===== config.mk =====
export PLATFORM = ihp-sg13g2
export DESIGN_NAME = pc_seq_ctrl
export DESIGN_NICKNAME = d
export VERILOG_FILES = /design/src/rtl/pc_seq_ctrl.sv
export SDC_FILE = /design/constraint.sdc
export NUM_CORES = 1
export LEC_CHECK = 0
export ABC_AREA = 0
export BUFFER_PORTS_ARGS = -buffer_cell sg13g2_buf_4
export CAP_MARGIN = 20
export CORE_MARGIN = 24
export CORE_UTILIZATION = 40
export DETAILED_ROUTE_END_ITERATION = 10
export HOLD_SLACK_MARGIN = 0.06
export SLEW_MARGIN = 10
export SYNTH_ARGS = -nofsm -noshare
export SYNTH_HDL_FRONTEND = slang
export SYNTH_SLANG_ARGS = --single-unit

===== constraint.sdc =====
create_clock -name clk -period 1.57 [get_ports clk]
set_clock_uncertainty 0.05 [all_clocks]
set_input_delay 0.157 -clock clk [delete_from_list [all_inputs] [get_ports clk]]
set_output_delay 0.157 -clock clk [all_outputs]
set_load 0.03 [all_outputs]

===== src/rtl/pc_seq_ctrl.sv =====
// Multicycle fetch/decode sequencer for PC-changing instructions; other opcodes go to the execute controller.
// Optional: define PC_SEQ_BRANCH_EXT_EN to decode ble (0x06) and bgt (0x07) as branches.
module pc_seq_ctrl #(
  parameter int MEM_WAIT = 2
) (
  input  logic       clk,
  input  logic       reset,
  input  logic [5:0] opcode,
  input  logic [5:0] funct,
  input  logic       exec_done,
  output logic       mem_read,
  output logic       ir_write,
  output logic       pc_write,
  output logic       eq_c,
  output logic       ne_c,
  output logic       gt_c,
  output logic       lte_c,
  output logic [1:0] pc_source,
  output logic       alu_src_a,
  output logic [1:0] alu_src_b,
  output logic [2:0] alu_op,
  output logic       aluout_write,
  output logic       reg_write_ra,
  output logic       sp_init,
  output logic       exec_req
);

  typedef enum logic [3:0] {
    RESET_ST = 4'd0,
    FETCH    = 4'd1,
    IR_LOAD  = 4'd2,
    DECODE   = 4'd3,
    BRANCH   = 4'd4,
    JUMP     = 4'd5,
    JAL      = 4'd6,
    JR       = 4'd7,
    HANDOFF  = 4'd8
  } state_e;

  typedef struct packed {
    logic       mem_read;
    logic       ir_write;
    logic       pc_write;
    logic       eq_c;
    logic       ne_c;
    logic [1:0] pc_source;
    logic       alu_src_a;
    logic [1:0] alu_src_b;
    logic [2:0] alu_op;
    logic       aluout_write;
    logic       reg_write_ra;
    logic       sp_init;
    logic       exec_req;
  } ctrl_t;

  localparam logic [2:0] WAIT_LAST = 3'(MEM_WAIT - 1);
  localparam logic [2:0] ALU_ADD   = 3'b001;
  localparam logic [2:0] ALU_SUB   = 3'b010;
  localparam logic [5:0] OP_RTYPE  = 6'h00;
  localparam logic [5:0] OP_J      = 6'h02;
  localparam logic [5:0] OP_JAL    = 6'h03;
  localparam logic [5:0] OP_BEQ    = 6'h04;
  localparam logic [5:0] OP_BNE    = 6'h05;
  localparam logic [5:0] FN_JR     = 6'h08;

  state_e     state_q, state_d;
  logic [2:0] cnt_q, cnt_d;
  ctrl_t      ctrl_q, ctrl_d;
  logic       is_branch;

`ifdef PC_SEQ_BRANCH_EXT_EN
  localparam logic [5:0] OP_BLE = 6'h06;
  localparam logic [5:0] OP_BGT = 6'h07;
  logic gt_q, lte_q;
  assign is_branch = (opcode == OP_BEQ) || (opcode == OP_BNE) ||
                     (opcode == OP_BLE) || (opcode == OP_BGT);
`else
  assign is_branch = (opcode == OP_BEQ) || (opcode == OP_BNE);
`endif

  // Output image of a state; opcode only matters for the BRANCH selects,
  // and it is stable from DECODE onward, so decoding it on BRANCH entry is safe.
  function automatic ctrl_t decode_ctrl(input state_e s, input logic [5:0] op);
    ctrl_t c;
    c = '0;
    case (s)
      RESET_ST: c.sp_init = 1'b1;
      FETCH:    c.mem_read = 1'b1;
      IR_LOAD: begin
        c.ir_write  = 1'b1;
        c.pc_write  = 1'b1;
        c.pc_source = 2'b00;
        c.alu_src_a = 1'b0;
        c.alu_src_b = 2'b01;
        c.alu_op    = ALU_ADD;
      end
      DECODE: begin
        c.alu_src_a    = 1'b0;
        c.alu_src_b    = 2'b11;
        c.alu_op       = ALU_ADD;
        c.aluout_write = 1'b1;
      end
      BRANCH: begin
        c.alu_src_a = 1'b1;
        c.alu_src_b = 2'b00;
        c.alu_op    = ALU_SUB;
        c.pc_source = 2'b01;
        c.eq_c      = (op == OP_BEQ);
        c.ne_c      = (op == OP_BNE);
      end
      JUMP: begin
        c.pc_write  = 1'b1;
        c.pc_source = 2'b10;
      end
      JAL: begin
        c.reg_write_ra = 1'b1;
        c.pc_write     = 1'b1;
        c.pc_source    = 2'b10;
      end
      JR: begin
        c.pc_write  = 1'b1;
        c.pc_source = 2'b11;
      end
      HANDOFF:  c.exec_req = 1'b1;
      default:  c = '0;
    endcase
    return c;
  endfunction

  always_comb begin
    state_d = state_q;
    cnt_d   = cnt_q;
    case (state_q)
      RESET_ST: begin
        state_d = FETCH;
        cnt_d   = '0;
      end
      FETCH: begin
        if (cnt_q == WAIT_LAST) begin
          state_d = IR_LOAD;
          cnt_d   = '0;
        end else begin
          cnt_d = cnt_q + 3'd1;
        end
      end
      IR_LOAD: state_d = DECODE;
      DECODE: begin
        if (is_branch)                                   state_d = BRANCH;
        else if (opcode == OP_J)                         state_d = JUMP;
        else if (opcode == OP_JAL)                       state_d = JAL;
        else if ((opcode == OP_RTYPE) && (funct == FN_JR)) state_d = JR;
        else                                             state_d = HANDOFF;
      end
      BRANCH, JUMP, JAL, JR: state_d = FETCH;
      HANDOFF: begin
        if (exec_done) state_d = FETCH;
      end
      default: begin
        state_d = RESET_ST;
        cnt_d   = '0;
      end
    endcase
  end

  assign ctrl_d = decode_ctrl(state_d, opcode);

  always_ff @(posedge clk) begin
    if (reset) begin
      state_q <= RESET_ST;
      cnt_q   <= '0;
      ctrl_q  <= decode_ctrl(RESET_ST, opcode);
`ifdef PC_SEQ_BRANCH_EXT_EN
      gt_q    <= 1'b0;
      lte_q   <= 1'b0;
`endif
    end else begin
      state_q <= state_d;
      cnt_q   <= cnt_d;
      ctrl_q  <= ctrl_d;
`ifdef PC_SEQ_BRANCH_EXT_EN
      gt_q    <= (state_d == BRANCH) && (opcode == OP_BGT);
      lte_q   <= (state_d == BRANCH) && (opcode == OP_BLE);
`endif
    end
  end

  assign mem_read     = ctrl_q.mem_read;
  assign ir_write     = ctrl_q.ir_write;
  assign pc_write     = ctrl_q.pc_write;
  assign eq_c         = ctrl_q.eq_c;
  assign ne_c         = ctrl_q.ne_c;
  assign pc_source    = ctrl_q.pc_source;
  assign alu_src_a    = ctrl_q.alu_src_a;
  assign alu_src_b    = ctrl_q.alu_src_b;
  assign alu_op       = ctrl_q.alu_op;
  assign aluout_write = ctrl_q.aluout_write;
  assign reg_write_ra = ctrl_q.reg_write_ra;
  assign sp_init      = ctrl_q.sp_init;
  assign exec_req     = ctrl_q.exec_req;

`ifdef PC_SEQ_BRANCH_EXT_EN
  assign gt_c  = gt_q;
  assign lte_c = lte_q;
`else
  assign gt_c  = 1'b0;
  assign lte_c = 1'b0;
`endif

endmodule


==> summary by stage, run 1 <==
Timing
The slew at the pin closest to its max-slew limit is 0.312 ns. The worst slew slack as a fraction of its limit is 87.6%. Setup slack closes at 0.331 ns. Setup violations remaining at the end of the flow were counted as 0. The shortest period the worst path allows is 1.24 ns. Setup repair after global routing left no endpoint under its margin. Setup total negative slack on the finished layout was measured at 0 ns. The number of max-fanout violations in the final report is 0.

Based on the critical path, the design can be clocked at up to 807 MHz. The final hold violation count came to 0. The worst path uses 78.9% of the clock period. The number of max-slew violations in the final report is 0.

Detailed routing
The remaining antenna violation count is 0. The total Metal3 wirelength after detailed routing is 1910 um. The detailed-router iteration count before antenna repair is 4. The routed layout has 932 vias. After detailed routing, the number of vias per cell comes to 5.36. In the routed design, unresolved DRC markers number 0. The Metal2 wire length is 1810 um. The detailed router finished its first iteration with 67 violations.

Wires add up to 3850 um. After detailed routing, the average wire length per cell comes to 22.1 um. The routed length on Metal4 is 126 um.

Clock tree
Clock-pin slew was measured on the worst setup and hold paths at 0.04 ns. The number of hold buffers added after CTS is 0. The maximum clock insertion buffer count is 2. In this run the clock root is driven by a buf_4. Gates resized during post-CTS repair numbered 0. TritonCTS built the clock tree. The H-tree generated during clock tree synthesis spans 2 levels. The later pin in the worst-skew pair is clocked with a latency of 0.18 ns. The clock drives 20 sinks.

The number of buffers created by CTS is 5. The post-CTS setup buffer count is 0.

Placement
The global placer's final weighted congestion is 0.528. The number of buffers inserted by port buffering is 30. Timing analysis after detailed placement gives a worst setup slack of 0.308 ns. Once placement completed, the tool counted placed cells totaling 169.

Once placement finished, the instance area stood at 2490 um2. The detailed placement HPWL is 3270 um.

Power
The proportion of power drawn by the clock network is 21.2%. Cell internal power was estimated by the tool at 0.000864 W. The power per unit of standard cell area is 401 nW/um2. The highest ir drop seen on vdd is 0.00683 V.

The analysis attributes to cell leakage a power of 132 nW. The net switching fraction of the power is 15.9%. The net switching power is 0.000163 W. The combinational power share is 9.8%. The sequential cell fraction of total power is 69.0%.

Setup path
The category of the worst setup path capture point is a flip-flop. The category of the most critical setup path is flip-flop to flip-flop. For the worst flop-to-flop path, the logic depth is 6. The critical path startpoint category is a flip-flop. Along the worst path, the maximum fanout reaches 6. The endpoint arrival time on the critical path is 1.25 ns. Data on the critical path is required at its endpoint by 1.58 ns.

GRT
The number of antenna violations at the first check in global routing was 0. The first-pass GRT wire length is 6130 um. The global routing usage summed across all routing layers is 4.04%.

Entering global routing, the biggest net connects 9 pins. Summed over all layers, the global routing overflow is 0. The number of global-route vias before repair is 990.

Yosys
The warning count from the yosys run is 1. Counting distinct cell types in the post-synthesis netlist gives 29. The synthesized design contains 20 register bits. The commonest register cell after synthesis is dfrbpq_1. The share of the Yosys chip area taken by registers is 50.3%. The average size of a mapped cell is 16.0 um2. Counting every instance in the synthesized netlist gives 122. The post-synth design cell area is 1950 um2.

Min path
The worst hold path was traced through 2 stages. The kind of path behind the tightest hold check is input port to flip-flop.

Flow run
The max-capacitance violation count is 0.

Floorplanning
The die outline area is 13900 um2. In this run the count of I/O pins placed on the die edge is 34. Measured along the y axis, the die boundary spans 118 um. The width of the die is 118 um. The tapcell count is 0.

The floorplan has 17 rows. The starting utilization of the core area is 43.5%. The core outline area is 4470 um2.

Final layout
Summing all non-filler instances in the final layout gives an area of 2560 um2. After filler insertion, the fill cell instance count of the layout stands at 252. The number of diodes is 0. After the last flow step, the layout net total stands at 191. The post-route netlist has 21.8% of its cells at a drive strength greater than 1.

In the layout the commonest cells are 35 x buf_4, 20 x dfrbpq_1, 20 x tiehi. The multi-input combinational cells in the finished layout cover a total of 840 um2. After the flow finishes, the layout carries non-filler instances totaling 174. The synthesis-to-layout area growth is 31.6%. The most common library cell in the layout ignoring fill and taps is buf_4. In the final layout, flip-flops and latches occupy 980 um2.

Outcome
The run finished with clean final reports.
state kept, by name (all words and copies together), names as in the netlist, 2 cells and up:
name	flops
pc_source	2
cnt_q	3
state_q	4
alu_src_b	2
stage by stage:
| step | utilization [%] | power, W | hold WS (ns) |
|---|---|---|---|
| 3_5_place_dp | 55.7 | 0.000815 | 0.266 |
| 5_1_grt | 57.3 | 0.00107 | 0.0676 |
| 3_3_place_gp | 55.7 | 0.000815 | 0.264 |
| 4_1_cts | 57.3 | 0.00104 | 0.0649 |
| 6_report | 57.3 | 0.00103 | 0.0717 |
| 2_1_floorplan | - | 0.000776 | 0.201 |
metal layers:
| metal | up-vias | global-route usage (%) | share of wire [%] |
|---|---|---|---|
| Metal5 | - | 0 | 0 |
| Metal4 | 0 | 0.168 | 3.3 |
| Metal3 | 22 | 7.14 | 50 |
| Metal2 | 393 | 9.06 | 47 |
| Metal1 | 517 | - | - |
synthesized netlist by cell type, drive strengths merged (5+ instances only):
cell / number / area share, %
dfrbpq: 20 / 50
nor2: 13 / 4.8
a21oi: 9 / 4.2
buf: 8 / 3.8
o21ai: 8 / 3.7
inv: 7 / 2.0
nand2b: 7 / 3.3
nand2: 6 / 2.4
nor2b: 5 / 2.3
power groups by stage:
stage	combinational (W)	sequential, W	clock, W
3_5_place_dp	0.0000993	0.000716	0
4_1_cts	0.0000996	0.000708	0.000227
5_1_grt	0.000111	0.000708	0.000247
3_3_place_gp	0.0000990	0.000716	0
6_report	0.000100	0.000708	0.000218
2_1_floorplan	0.0000540	0.000722	0
final timing paths:
kind,slack [ns],endpoint,start
worst max-delay path,0.33,pc_source[0],state_q[0]
worst max register to register,0.33,pc_source[0],state_q[0]
worst min register to register,0.34,cnt_q[1],cnt_q[1]
worst min-delay path,0.07,cnt_q[1],reset
cell type report:
class	instances	share of cell area, %
Clock buffer	5	2.83
Inverter	7	1.49
Multi-Input combinational cell	85	32.8
Sequential cell	20	38.2
Tie cell	23	6.52
Timing Repair Buffer	34	18.1
cells by family after synthesis:
family	count (synthesis)	share of synthesized area, %
muxes	1	0.932
buffers and inverters	15	5.78
and+or+nand+nor	61	30.2
DFF	20	50.3
other	2	0.746
AOI/OAI and AO/OA	23	12.0
worst max-delay path: stages (launching register included):
cell,delay (ns)
dfrbpq_1,0.22
buf_1,0.15
nand2_1,0.09
nor4_1,0.19
o21ai_1,0.15
a221oi_1,0.20
nor3_2,0.07
(Power assumes the default switching activity.)
==> inputs of run 2 (changes only) <==
--- a/config.mk
+++ b/config.mk
@@ -5,7 +5,7 @@
 export SDC_FILE = /design/constraint.sdc
 export NUM_CORES = 1
 export LEC_CHECK = 0
-export ABC_AREA = 0
+export ABC_AREA = 1
 export BUFFER_PORTS_ARGS = -buffer_cell sg13g2_buf_4
 export CAP_MARGIN = 20
 export CORE_MARGIN = 24
==> constraint.sdc (replaced) <==
create_clock -name clk -period 1.2 [get_ports clk]
set_clock_uncertainty 0.05 [all_clocks]
set_input_delay 0.12 -clock clk [delete_from_list [all_inputs] [get_ports clk]]
set_output_delay 0.12 -clock clk [all_outputs]
set_load 0.03 [all_outputs]
==> summary by stage, run 2 <==
Outcome
The flow ran to the end, and the final reports show no timing, DRC or antenna violations.

Setup path
Of all nets on the critical path, the largest fanout is 4. The slowest stage cell on the critical path is dfrbpq_1. The category of the most critical setup path is flip-flop to flip-flop. The critical path's largest stage delay is 0.21 ns.

The endpoint arrival time on the critical path is 1.14 ns. Traced cell by cell, the critical path runs through nor2_2 -> nand3_1 -> nor2b_2 -> nand2b_2 -> inv_1 -> nand2_1 -> nand2_2 -> nor3_1. STA classifies the critical path endpoint as a flip-flop. The count of buffering cells on the critical path with inverters included is 1.

The critical path startpoint category is a flip-flop. At the worst endpoint, the required time is 1.20 ns. The kind of cell with the highest combined delay along the critical path is simple AND/OR/NAND/NOR gates.

GRT
The number of global-route vias before repair is 854. The largest net degree at the start of global routing is 7. The first-pass GRT wire length is 5420 um.

The total grt overflow is 0. Global routing used 3.75% of the available tracks. The number of antenna violations at the first check in global routing is 0.

Yosys
The warning count from the yosys run is 1. The average size of a mapped cell is 15.2 um2. The commonest register cell after synthesis is dfrbpq_1. The number of register bits inferred by synthesis is 20. By area the synthesized netlist is led by dfrbpq_1 53%, nor2_1 8.2%, nand2_1 5.1%, nor2_2 3.5%, inv_1 2.9%.

The synthesized netlist occupies a cell area of 1850 um2. The library cell with the highest instance count after synthesis is nor2_1. Of the post-synthesis cell area, the dominant cell type holds 52.8%.

The post-synthesis cell type with the largest combined area is dfrbpq_1. By count the netlist is led by 21 x nor2_1, 20 x dfrbpq_1, 13 x nand2_1, 10 x inv_1. The count of unique library cells instantiated by Yosys is 23. The gate count after technology mapping is 122. The sequential element share of the synthesized area is 52.8%.

Floorplanning
Measured along the x axis, the die boundary spans 116 um. Pin placement for this block handled 34 I/O pins. The die outline area is 13500 um2. The die span in y is 116 um. The initial utilization of the core area, before any placement, comes to 42.6%.

Row generation in the floorplan step produced 17 rows. The floorplan step defined a core boundary enclosing 4350 um2. The tapcell count is 0.

Final layout
The fraction of final layout cells with drive strength greater than 1 is 32.8%. Compared with the post-synthesis result, the final layout area differs by 35.0%. The largest registers in the layout are state_q x4, cnt_q x3. state_q holds more flip-flops than any other register.

The flip-flop count of the largest register, all copies and words added is 4. In the final design database the tool counted 194 nets. The number of diodes is 0. With fillers left out, the area of the finished cells amounts to 2500 um2. The most common library cell in the layout ignoring fill and taps is buf_4. In the layout the commonest cells are 31 x buf_4, 20 x nor2_1, 20 x tiehi. After filler insertion, the fill cell instance count of the layout stands at 242. At the end of the flow the core is filled with cells to 57.6%.

Detailed routing
In this run the remaining antenna-violating nets after routing total 0. The detailed-router iteration count before antenna repair is 4. The per-cell routed wire length is 19.5 um.

The average vias per placed instance is 4.97. The DRC violations left is 0. The violation count after the first detailed-routing iteration is 93. The routed layout has 879 vias. The total wire length is 3440 um.

Timing
The number of max-fanout violations in the final report is 0. At the pin with the least slew margin, the transition time is 0.185 ns. Dividing the final minimum period by the clock period gives 94.2%.

The final worst-path setup slack is 0.0691 ns. The shortest period the worst path allows is 1.13 ns. Setup violations remaining at the end of the flow were counted as 0. The number of max-slew violations in the final report was 0. Derived from the worst setup path, the maximum achievable clock frequency is 884 MHz. The worst slew slack as a fraction of its limit is 92.6%.

The final hold violation count was 0. The tightest hold margin is 0.0851 ns.

Power
The sum of internal, switching and leakage power is 0.00131 W. The cell internal power dissipation is 0.00108 W. The total leakage power is 129 nW. The combinational power share is 12.4%. The net switching fraction of the power is 17.7%. The net switching power is 0.000233 W. Across the VDD grid, the largest voltage drop is 0.00721 V.

The power per unit of standard cell area is 525 nW/um2. Per report_power, the clock group accounts for 16.4% of the total. The sequential cell fraction of total power is 71.3%.

Placement
The placed standard-cell area is 2410 um2. The detailed placement HPWL is 2920 um. The number of buffers inserted by port buffering is 30. The setup slack after placement is 0.0714 ns.

At the end of routability-driven placement, the weighted congestion stood at 0.513.

Clock tree
In this run, CTS created clock tree buffers numbering 5. In this run the number of H-tree levels came out at 2. The number of clock sinks is 20. The clock slew at the register clock pins of the worst setup and hold paths is 0.05 ns.

The root cell of the clock tree is buf_2. The CTS tree is done. The insertion delay of the later-clocked pin in the worst-skew pair is 0.19 ns.

The maximum clock insertion buffer count is 2.

Min path
The path class of the tightest hold or removal check is input port to flip-flop.

Flow run
The max-capacitance violation count is 0.
## run 2: changes by cell type after synthesis, moves of 4 or more
cell,delta
nand2b_1,-7
nand2_2,+4
nor2_1,+8
o21ai_1,-5
nor2_2,+6
nand2_1,+8
or2_1,-4
and2_1,-4
## run 2: cell families (layout without fill, tap and decap cells)
| group | Yosys count | count (layout) | synth area share [%] |
|---|---|---|---|
| simple gates | 66 | 66 | 31.2 |
| flops | 20 | 20 | 52.8 |
| buf+inv | 19 | 53 | 6.46 |
| other cells | 2 | 23 | 0.783 |
| xor+xnor | 1 | 1 | 0.783 |
| compound gates | 14 | 14 | 7.92 |
## run 2: layout make-up
class | instances | area, um2 | share of cell area, %
Clock buffer | 5 | 45.4 | 1.81
Sequential cell | 20 | 982 | 39.2
Tie cell | 23 | 167 | 6.67
Inverter | 13 | 78.0 | 3.12
Timing Repair Buffer | 35 | 488 | 19.5
Multi-Input combinational cell | 81 | 744 | 29.7
## run 2: metal layers
metal,GRT usage (%),vias up,wire length [um]
Metal3,5.90,27,1490
Metal5,0,-,0
Metal2,9.54,366,1840
Metal1,-,486,-
Metal4,0,0,112
## run 2: path summary, 6_finish.rpt
kind / start / to / slack (ns) / depth (start not counted)
worst min register to register: cnt_q[1] / cnt_q[1] / 0.27 / 2
worst max register to register: state_q[1] / mem_read / 0.07 / 8
worst min-delay path: exec_done / state_q[3] / 0.09 / 3
worst max-delay path: state_q[1] / mem_read / 0.07 / 8
## run 2: per-stage QoR
step | setup TNS, ns | instances
after global placement | 0 | 169
after detailed placement | 0 | 169
after CTS | 0 | 175
after global routing | -0.102 | 177
after floorplan | 0 | 143
final | 0 | 177
## run 2: repair_timing
action,CTS,global route
endpoints found under the setup margin,0,4
resized for setup,0,3
hold buffers,1,0
setup buffers,0,2
endpoints found under the hold margin,2,0
## run 2: power by group through the flow
stage	clock, W	sequential (W)	combinational, W
global placement	0	0.000950	0.000156
detailed placement	0	0.000950	0.000159
CTS	0.000226	0.000935	0.000162
global route	0.000250	0.000936	0.000179
floorplan	0	0.000959	0.0000874
finish	0.000215	0.000936	0.000162
## run 2: worst reg2reg max path, delay by kind of cell, from the launching register on
| family | cells | stage delay, ns |
|---|---|---|
| buffers and inverters | 1 | 0.05 |
| DFF | 1 | 0.21 |
| and+or+nand+nor | 7 | 0.69 |
==> inputs of run 3 (changes only) <==
==> constraint.sdc (replaced) <==
create_clock -name clk -period 1.3 [get_ports clk]
set_clock_uncertainty 0.05 [all_clocks]
set_input_delay 0.13 -clock clk [delete_from_list [all_inputs] [get_ports clk]]
set_output_delay 0.13 -clock clk [all_outputs]
set_load 0.03 [all_outputs]
==> summary by stage, run 3 (synthesis results as in run 2) <==
Outcome
The run finished with clean final reports.

Setup path
The count of buffering cells on the critical path with inverters included is 1. The number of cells on the worst reg-to-reg path is 9. The category of the worst setup path capture point is a flip-flop. For this run, the slowest stage of the critical path takes 0.24 ns.

In this run the worst path has a maximum fanout of 6. The slowest stage cell on the critical path is dfrbpq_1. Counting buffers and inverters, the worst setup path is 9 cells deep. By startpoint and endpoint, the worst setup path is classified as flip-flop to flip-flop. The critical path capture point is eq_c. The cell class contributing the biggest share of worst-path delay is simple AND/OR/NAND/NOR gates. The critical path starts at state_q[3]. The critical path startpoint category is a flip-flop. The end of the worst register-to-register path is eq_c.

The endpoint arrival time on the critical path is 1.15 ns. The critical path goes through inv_2 -> nor2_1 -> nand2_1 -> nor2b_1 -> nor2_1 -> nand2b_2 -> a21oi_2 -> nand3_1 -> nor2b_1. The register-to-register setup slack is 0.17 ns. At the worst endpoint, the required time is 1.32 ns. The reg-to-reg critical path startpoint is state_q[3].

Power
Per report_power, the clock group accounts for 16.3% of the total. The sequential cell fraction of total power is 71.4%. The sum of internal, switching and leakage power is 0.00121 W. Of the total power, the share spent switching nets is 17.6%. The total leakage power is 130 nW. Dividing total power by cell area gives a power density of 489 nW/um2. The combinational power share is 12.3%. The highest ir drop seen on vdd is 0.00653 V. The cell internal power dissipation is 0.000997 W. For this design the total switching power over the nets is 0.000213 W.

Clock tree
The clock tree synthesis step divided the H-tree into 2 levels. The insertion delay of the later-clocked pin in the worst-skew pair is 0.19 ns. The CTS tree is done. In this run the deepest clock path goes through 2 buffers.

Gates resized during post-CTS repair numbered 0. The number of clock sinks is 20. The clock slew at the register clock pins of the worst setup and hold paths is 0.05 ns. The number of hold buffers added after CTS was 1. Post-CTS timing repair inserted 0 buffers for setup. TritonCTS created 5 clock buffers. Clock tree synthesis selected as its root buffer the cell buf_2.

Detailed routing
The DRC violations left is 0. For this block, the routed nets add up to 3390 um of wire. The average vias per placed instance is 4.95. For this block, the via count after detailed routing is 866.

The per-cell routed wire length is 19.3 um. The violation count after the first detailed-routing iteration is 65. The detailed-router iteration count before antenna repair is 4. The remaining antenna violation count is 0.

Floorplanning
The total number of placement rows is 17. The floorplan step defined a core boundary enclosing 4350 um2. The die span in y is 116 um. The die covers 13500 um2. Measured along the x axis, the die boundary spans 116 um.

The initial utilization of the core area, before any placement, comes to 42.6%. The design received a total of 0 well taps at floorplan. For this design the top-level I/O count stands at 34.

Final layout
Cells with a size suffix above 1 make up 30.9% of the layout. The library cell used most frequently in the layout, excluding fill and tap cells, is buf_4. The synthesis-to-layout area growth is 33.5%.

The final instance area is 2470 um2. After the last flow step, the layout net total stands at 192. The non-filler instance count after layout is 175.

The register with the most flip-flops in the layout has 4 of them. In the layout the commonest cells are 30 x buf_4, 21 x nor2_1, 20 x dfrbpq_1, 20 x tiehi, 13 x nand2_1. The register name with the most flops is state_q. The repair_antennas step left the layout with diodes totalling 0.

The largest registers in the layout are state_q x4, cnt_q x3.

Timing
Setup repair after global routing left no endpoint under its margin. Setup total negative slack on the finished layout was measured at 0 ns. The number of max-slew violations in the final report was 0.

The period utilization is 87.1%. The number of max-fanout violations in the final report was 0. The timing-limited maximum frequency is 883 MHz. Measured against its own limit, the worst slew margin works out to 93.1%. The final number of setup-violating endpoints is 0.

The final hold violation count was 0. The shortest period the worst path allows is 1.13 ns. The slew at the pin closest to its max-slew limit is 0.172 ns.

GRT
The global routing usage summed across all routing layers is 3.75%. The most heavily used metal layer in global routing is Metal2. The first-pass GRT wire length is 5420 um.

The number of global-route vias before repair is 854. The Metal4 usage is 0%. The Metal3 routing resource usage after global routing is 5.90%.

The number of antenna violations at the first check in global routing was 0. The largest net degree at the start of global routing is 7. Global routing finished with a remaining overflow of 0. The fraction of Metal2 tracks used by global routing is 9.54%.

Placement
Once detailed placement completed, the half-perimeter wirelength came to 2920 um. The number of buffers inserted by port buffering is 30. The total instance count after detailed placement is 169. The congestion estimate from routability-driven global placement came to 0.513. The placed standard-cell area is 2410 um2.

Min path
The kind of path behind the tightest hold check is input port to flip-flop.

Flow run
The tool flagged a number of max-cap violations equal to 0.
run 3: cell types whose count changed in the layout (fill, tap and decap cells not counted), sizes merged:
cell / delta
buf: -2
run 3: metrics by stage:
step / setup slack (ns) / hold WS, ns / util [%]
6_report: 0.167 / 0.0971 / 56.9
5_1_grt: 0.00701 / 0.0755 / 56.9
4_1_cts: 0.150 / 0.0858 / 56.9
3_5_place_dp: 0.171 / 0.232 / 55.5
3_3_place_gp: 0.184 / 0.233 / 55.5
2_1_floorplan: 0.267 / 0.177 / -
run 3: area by class of cell:
class,count,area [um2]
repair buffers,33,466
inverters,13,76.2
clock buffers,5,45.4
flip-flops and latches,20,980
multi-input cells,81,740
tie cells,23,167
fillers,245,1870
run 3: how the worst min path moves through the flow:
stage / startpoint / to / slack, ns / cells after the start
after detailed placement: reset / cnt_q[2] / 0.23 / 2
after global routing: exec_done / state_q[3] / 0.08 / 3
after floorplan: reset / sp_init / 0.18 / 1
after global placement: reset / cnt_q[2] / 0.23 / 2
after CTS: exec_done / state_q[3] / 0.09 / 3
final: exec_done / state_q[3] / 0.1 / 3
run 3: routing by layer:
metal | up-vias | wire, um
Metal3 | 30 | 1430
Metal5 | - | 32
Metal1 | 483 | -
Metal4 | 2 | 139
Metal2 | 351 | 1780
run 3: tightest hold or removal path, delay by kind of cell:
family	cells	cell delay (ns)
buffers and inverters	1	0.07
AND/OR/NAND/NOR	1	0.04
AO/OA/AOI/OAI	1	0.07
run 3: power by group through the flow:
stage	Combinational, W	Sequential [W]	Clock, W
final	0.000149	0.000864	0.000198
after global routing	0.000164	0.000864	0.000231
after CTS	0.000149	0.000863	0.000208
after detailed placement	0.000147	0.000877	0
after global placement	0.000144	0.000876	0
after floorplan	0.0000807	0.000886	0
